### config.mk
export PLATFORM = asap7
export DESIGN_NAME = alu_result_tx_flat
export DESIGN_NICKNAME = d
export VERILOG_FILES = /design/src/rtl/alu_result_tx_if.sv /design/src/rtl/alu_result_tx.sv /design/src/flat_wrapper.sv
export SDC_FILE = /design/constraint.sdc
export NUM_CORES = 1
export LEC_CHECK = 0
export ABC_AREA = 1
export BUFFER_PORTS_ARGS = -buffer_cell BUFx2_ASAP7_75t_R
export CAP_MARGIN = 25
export CORE_ASPECT_RATIO = 1.25
export CORE_MARGIN = 1.2
export CORE_UTILIZATION = 65
export CORNER = BC
export CTS_CLUSTER_DIAMETER = 50
export CTS_CLUSTER_SIZE = 30
export DETAILED_ROUTE_END_ITERATION = 7
export PLACE_DENSITY = 0.88
export SLEW_MARGIN = 0
export SYNTH_ARGS = -nofsm -noshare
export SYNTH_HDL_FRONTEND = slang
export SYNTH_SLANG_ARGS = --single-unit
export TNS_END_PERCENT = 5
### constraint.sdc
# times in ps, capacitances in fF
create_clock -name I_clk -period 380 [get_ports I_clk]
set_input_delay 57 -clock I_clk [delete_from_list [all_inputs] [get_ports I_clk]]
set_output_delay 57 -clock I_clk [all_outputs]
set_load 0.5 [all_outputs]
### src/rtl/alu_result_tx_if.sv
// alu_result_tx_if: capture request, ALU outputs and serial status signals
// exchanged between an ALU-side driver and the alu_result_tx serializer.
interface alu_result_tx_if #(
  parameter int NB_DATA = 8
);
  logic               send;
  logic [NB_DATA-1:0] result;
  logic               overflow;
  logic               zero;
  logic               tx;
  logic               busy;
  logic               done;

  modport master (
    output send, result, overflow, zero,
    input  tx, busy, done
  );

  modport slave (
    input  send, result, overflow, zero,
    output tx, busy, done
  );
endinterface

### src/rtl/alu_result_tx.sv
// alu_result_tx: captures an ALU result plus its overflow/zero flags and
// sends them as two back-to-back UART-style frames (result word, then a flag
// word with zero at bit 0 and overflow at bit 1).
// Optional feature: define ALU_RESULT_TX_PARITY_EN to insert an even-parity
// bit between the last data bit and the stop bit of every frame.
module alu_result_tx #(
  parameter int NB_DATA      = 8,
  parameter int CLKS_PER_BIT = 10417
) (
  input  logic           I_clk,
  input  logic           I_reset_n,
  alu_result_tx_if.slave bus
);

  localparam int CW = $clog2(CLKS_PER_BIT);
  localparam int BW = $clog2(NB_DATA);
  localparam logic [CW-1:0] CNT_RELOAD = CW'(CLKS_PER_BIT - 1);
  localparam logic [CW-1:0] CNT_ONE    = CW'(1);
  localparam logic [BW-1:0] BIT_LAST   = BW'(NB_DATA - 1);
  localparam logic [BW-1:0] BIT_ONE    = BW'(1);

`ifdef ALU_RESULT_TX_PARITY_EN
  typedef enum logic [2:0] {IDLE, START, DATA, PARITY, STOP} state_t;
`else
  typedef enum logic [2:0] {IDLE, START, DATA, STOP} state_t;
`endif

  state_t             state_q, state_d;
  logic [CW-1:0]      cnt_q, cnt_d;
  logic [BW-1:0]      bit_q, bit_d;
  logic               word_q, word_d;
  logic               tx_q, tx_d;
  logic               busy_q, busy_d;
  logic               done_q, done_d;
  logic               capture;
  logic [NB_DATA-1:0] res_q;
  logic               ovf_q;
  logic               zero_q;
  logic [NB_DATA-1:0] flag_word;
  logic [NB_DATA-1:0] cur_word;

  // Select the word being serialized: captured result first, then the flags.
  always_comb begin
    flag_word    = '0;
    flag_word[0] = zero_q;
    flag_word[1] = ovf_q;
    cur_word     = word_q ? flag_word : res_q;
  end

  // Next-state logic; tx/busy/done are computed one cycle ahead so that the
  // registered outputs line up with the state being entered.
  always_comb begin
    state_d = state_q;
    cnt_d   = cnt_q;
    bit_d   = bit_q;
    word_d  = word_q;
    tx_d    = tx_q;
    busy_d  = busy_q;
    done_d  = 1'b0;
    capture = 1'b0;
    case (state_q)
      IDLE: begin
        tx_d   = 1'b1;
        busy_d = 1'b0;
        if (bus.send) begin
          capture = 1'b1;
          state_d = START;
          cnt_d   = CNT_RELOAD;
          bit_d   = '0;
          word_d  = 1'b0;
          tx_d    = 1'b0;
          busy_d  = 1'b1;
        end
      end
      START: begin
        if (cnt_q == '0) begin
          state_d = DATA;
          cnt_d   = CNT_RELOAD;
          bit_d   = '0;
          tx_d    = cur_word[0];
        end else begin
          cnt_d = cnt_q - CNT_ONE;
        end
      end
      DATA: begin
        if (cnt_q == '0) begin
          cnt_d = CNT_RELOAD;
          if (bit_q == BIT_LAST) begin
`ifdef ALU_RESULT_TX_PARITY_EN
            state_d = PARITY;
            tx_d    = ^cur_word;
`else
            state_d = STOP;
            tx_d    = 1'b1;
`endif
          end else begin
            bit_d = bit_q + BIT_ONE;
            tx_d  = cur_word[bit_q + BIT_ONE];
          end
        end else begin
          cnt_d = cnt_q - CNT_ONE;
        end
      end
`ifdef ALU_RESULT_TX_PARITY_EN
      PARITY: begin
        if (cnt_q == '0) begin
          state_d = STOP;
          cnt_d   = CNT_RELOAD;
          tx_d    = 1'b1;
        end else begin
          cnt_d = cnt_q - CNT_ONE;
        end
      end
`endif
      STOP: begin
        if (cnt_q == '0) begin
          if (!word_q) begin
            state_d = START;
            cnt_d   = CNT_RELOAD;
            word_d  = 1'b1;
            tx_d    = 1'b0;
          end else begin
            state_d = IDLE;
            cnt_d   = '0;
            bit_d   = '0;
            word_d  = 1'b0;
            tx_d    = 1'b1;
            busy_d  = 1'b0;
            done_d  = 1'b1;
          end
        end else begin
          cnt_d = cnt_q - CNT_ONE;
        end
      end
      default: begin
        state_d = IDLE;
        cnt_d   = '0;
        bit_d   = '0;
        word_d  = 1'b0;
        tx_d    = 1'b1;
        busy_d  = 1'b0;
      end
    endcase
  end

  // State, counters and registered line outputs.
  always_ff @(posedge I_clk or negedge I_reset_n) begin
    if (!I_reset_n) begin
      state_q <= IDLE;
      cnt_q   <= '0;
      bit_q   <= '0;
      word_q  <= 1'b0;
      tx_q    <= 1'b1;
      busy_q  <= 1'b0;
      done_q  <= 1'b0;
    end else begin
      state_q <= state_d;
      cnt_q   <= cnt_d;
      bit_q   <= bit_d;
      word_q  <= word_d;
      tx_q    <= tx_d;
      busy_q  <= busy_d;
      done_q  <= done_d;
    end
  end

  // Snapshot of the ALU outputs, taken only when a transfer is accepted.
  always_ff @(posedge I_clk or negedge I_reset_n) begin
    if (!I_reset_n) begin
      res_q  <= '0;
      ovf_q  <= 1'b0;
      zero_q <= 1'b0;
    end else if (capture) begin
      res_q  <= bus.result;
      ovf_q  <= bus.overflow;
      zero_q <= bus.zero;
    end
  end

  assign bus.tx   = tx_q;
  assign bus.busy = busy_q;
  assign bus.done = done_q;

endmodule

### src/flat_wrapper.sv
// flat-port wrapper written by rule: the top's interface ports become plain ports
module alu_result_tx_flat 
#(
  parameter int NB_DATA      = 8,
  parameter int CLKS_PER_BIT = 10417
)
  (I_clk, I_reset_n, bus_send, bus_result, bus_overflow, bus_zero, bus_tx, bus_busy, bus_done);
  alu_result_tx_if #(.NB_DATA(NB_DATA)) bus_i ();
  input  logic I_clk;
  input  logic I_reset_n;
  input wire logic [$bits(bus_i.send)-1:0] bus_send;
  input wire logic [$bits(bus_i.result)-1:0] bus_result;
  input wire logic [$bits(bus_i.overflow)-1:0] bus_overflow;
  input wire logic [$bits(bus_i.zero)-1:0] bus_zero;
  output wire logic [$bits(bus_i.tx)-1:0] bus_tx;
  output wire logic [$bits(bus_i.busy)-1:0] bus_busy;
  output wire logic [$bits(bus_i.done)-1:0] bus_done;
  assign bus_i.send = bus_send;
  assign bus_i.result = bus_result;
  assign bus_i.overflow = bus_overflow;
  assign bus_i.zero = bus_zero;
  assign bus_tx = bus_i.tx;
  assign bus_busy = bus_i.busy;
  assign bus_done = bus_i.done;
  alu_result_tx #(.NB_DATA(NB_DATA), .CLKS_PER_BIT(CLKS_PER_BIT)) u_core (.I_clk(I_clk), .I_reset_n(I_reset_n), .bus(bus_i));
endmodule
==> results by group <==
STA
  – Setup total negative slack: 0 ps
  – Worst Skew: 4.17 ps
  – Final setup violation count: 0
  – Final Max Tran Viols: 0
  – Actual slew at the worst max-slew pin: 147 ps
  – Max Freq: 4150 MHz
  – Slew Limit Headroom: 53.9%
  – Tcrit/Tclk final: 63.4%
  – RSZ-0062 raised after global routing: false
  – Final hold violations: 0
  – Final hold slack: 28.7 ps
  – Final period demand of the worst path: 241 ps

Clock tree
  – Hold-fix buffers at CTS: 0
  – TritonCTS buffer count: 5
  – Post-CTS Resized: 0
  – Later-pin clock latency in the skew report: 39 ps
  – H-tree lvl count: 2
  – Post-CTS Setup Bufs: 0
  – Reg clk slew, reported paths: 24 ps
  – CTS tree: built
  – Root buffer cell: BUFx2
  – Clk buf depth: 2
  – Clk sinks: 33

Worst setup path
  – Worst path arrival time: 267 ps
  – Worst-path maximum fanout: 11
  – Critical path class: flop to flop
  – Crit-path cells: AND2x2, NAND2x1, INVx2, AOI211x1, NAND2x2, NOR2x1, AO21x1
  – Worst path max stage delay: 60 ps
  – Worst Path Buf+Inv: 1
  – Critical path's top delay family: simple AND/OR/NAND/NOR gates
  – Critical Path End Type: flop
  – WP data required: 406 ps
  – Startpoint Class: flop
  – Slowest CP cell: DFFASRHQNx1

Synth
  – Cell variety after synth: 27
  – Post-synthesis async set-or-reset flop share: 100%
  – Mapped cell area: 29.5 µm²
  – Top FF cell, synth: DFFASRHQNx1
  – Sequential area share after synthesis: 42.4%
  – Ys Warns: 1
  – Synthesized flop and latch total: 33
  – Post-Syn Instances: 217
  – Syn Area/Cell: 0.136 µm²

GRT
  – First-pass GRT wire length: 801 µm
  – Largest net degree at the start of global routing: 34
  – Number of global-route vias before repair: 1899
  – Global route overflow: 0
  – GR Util All Layers: 7.53%

Placement
  – Routability cong.: 0.480
  – # port buffers: 15
  – Post-DP HPWL: 352 µm

Pwr
  – Peak supply drop: 0.00162 V
  – Pleak: 19.0 nW
  – PwrDens: 6050 mW/mm²

Cells and area
  – Antenna Cells: 0
  – Final #Nets: 279
  – Layout area overhead: 15.6%
  – Reg area: 12.5 µm²
  – Commonest non-fill, non-tap cell in the layout: NOR2x1
  – Number of fill cells: 226
  – Area taken by multi-input logic gates: 15.3 µm²
  – Share of layout cells above drive strength 1: 18.0%
  – Most frequent cells in the layout: NOR2x1 (35), DFFASRHQNx1 (33), TIEHIx1 (33), NAND2x1 (31), INVx1 (25)

Hold path
  – HP Class: primary input to flop

Floorplanning
  – Die X: 8.43 µm
  – Initial Util: 68.1%
  – Core Region: 43.3 µm²
  – Die area: 83.7 µm²
  – Die Span Y: 9.93 µm
  – # IOs: 16
  – Rows: 27

Flow run
  – Max-cap violations: 0

Routing
  – Vias per inst: 5.71
  – Avg WL per Cell: 1.36 µm
  – Drt first pass iters: 2
  – Drt first-iter violations: 24
  – Antenna viol nets, final: 0
  – DRT Wirelength: 438 µm
  – Vias: 1833
  – DRC: 0

Status
  – Status: complete, no violations
[stage by stage]
stage	setup WS [ps]	instance area [µm²]	std cells	power [mW]	util (%)
after floorplan	179	30.9	249	0.103	-
after global placement	146	33.2	313	0.108	76.6
after detailed placement	141	33.2	313	0.108	76.6
after CTS	139	34.1	321	0.207	78.7
after global routing	130	34.1	321	0.212	78.7
final	139	34.1	321	0.206	78.7
[cell families after synthesis]
logic type / count (synthesis) / share of synthesized area (%)
and+or+nand+nor: 93 / 29.7
DFF: 33 / 42.4
AOI/OAI and AO/OA: 54 / 20.1
buffers and inverters: 32 / 5.44
other: 1 / 0.148
xor gates and xnor gates: 4 / 2.17
[worst paths after layout]
check | from | to | slack, ps | cells past startpoint
hold reg to reg | u_core.cnt_q[7]$_DFFE_PN0P_ | u_core.cnt_q[7]$_DFFE_PN0P_ | 44 | 1
hold / removal | bus_result[3] | u_core.res_q[3]$_DFFE_PN0P_ | 29 | 2
min in group asynchronous | I_reset_n | u_core.cnt_q[3]$_DFFE_PN0P_ | 31 | 1
max in group asynchronous | I_reset_n | u_core.bus.tx$_DFFE_PN1P_ | 304 | 1
setup / recovery | u_core.state_q[1]$_DFFE_PN0P_ | u_core.bit_q[0]$_DFFE_PN0P_ | 139 | 7
setup reg to reg | u_core.state_q[1]$_DFFE_PN0P_ | u_core.bit_q[0]$_DFFE_PN0P_ | 139 | 7
[layer usage]
layer  up-vias  wire (µm)  track usage (%)
M6           0          0                0
M7           -          0                0
M1         759          -                -
M3          69        245             16.6
M4          12         31             2.59
M5           0         12             2.89
M2         993        148             14.5
[layout make-up]
type	count	area share, %
sequential	33	36.7
tie	33	4.23
inverter	27	3.55
clock inverter	1	0.257
clock buffer	7	2.44
multi-input combinational	151	45.0
tap	54	4.62
timing repair buffer	15	3.21
[Yosys cell counts (4+ instances only)]
master / instances / area, µm²
DFFASRHQNx1: 33 / 12.5
NAND2x1: 31 / 2.71
OA21x2: 4 / 0.408
NOR2x1: 35 / 3.06
AOI21x1: 8 / 0.933
AO21x1: 20 / 1.75
AND2x2: 9 / 0.787
AOI22x1: 4 / 0.583
INVx1: 25 / 1.09
AND3x1: 6 / 0.525
OAI21x1: 14 / 1.63
NAND3x1: 4 / 0.642
[worst register-to-register path, stage delays in order, from the launching register on]
cell	delay, ps
DFFASRHQNx1	60
AND2x2	31
NAND2x1	38
INVx2	35
AOI211x1	29
NAND2x2	16
NOR2x1	9
AO21x1	12
[sequential cells by signal (all words and copies together) (netlist names)]
register and count:
u_core.cnt_q 14, u_core.res_q 8, u_core.bit_q 3, u_core.state_q 2, u_core.bus.busy 1, u_core.bus.done 1
u_core.bus.tx 1, u_core.ovf_q 1, u_core.word_q 1, u_core.zero_q 1
[power breakdown]
| part | switching, mW | internal (mW) |
|---|---|---|
| combinational | 0.00628 | 0.00214 |
| sequential | 0 | 0.0962 |
| clock | 0.0468 | 0.0548 |
| total | 0.0531 | 0.153 |
Note: power is estimated with default switching activity, not from simulation.
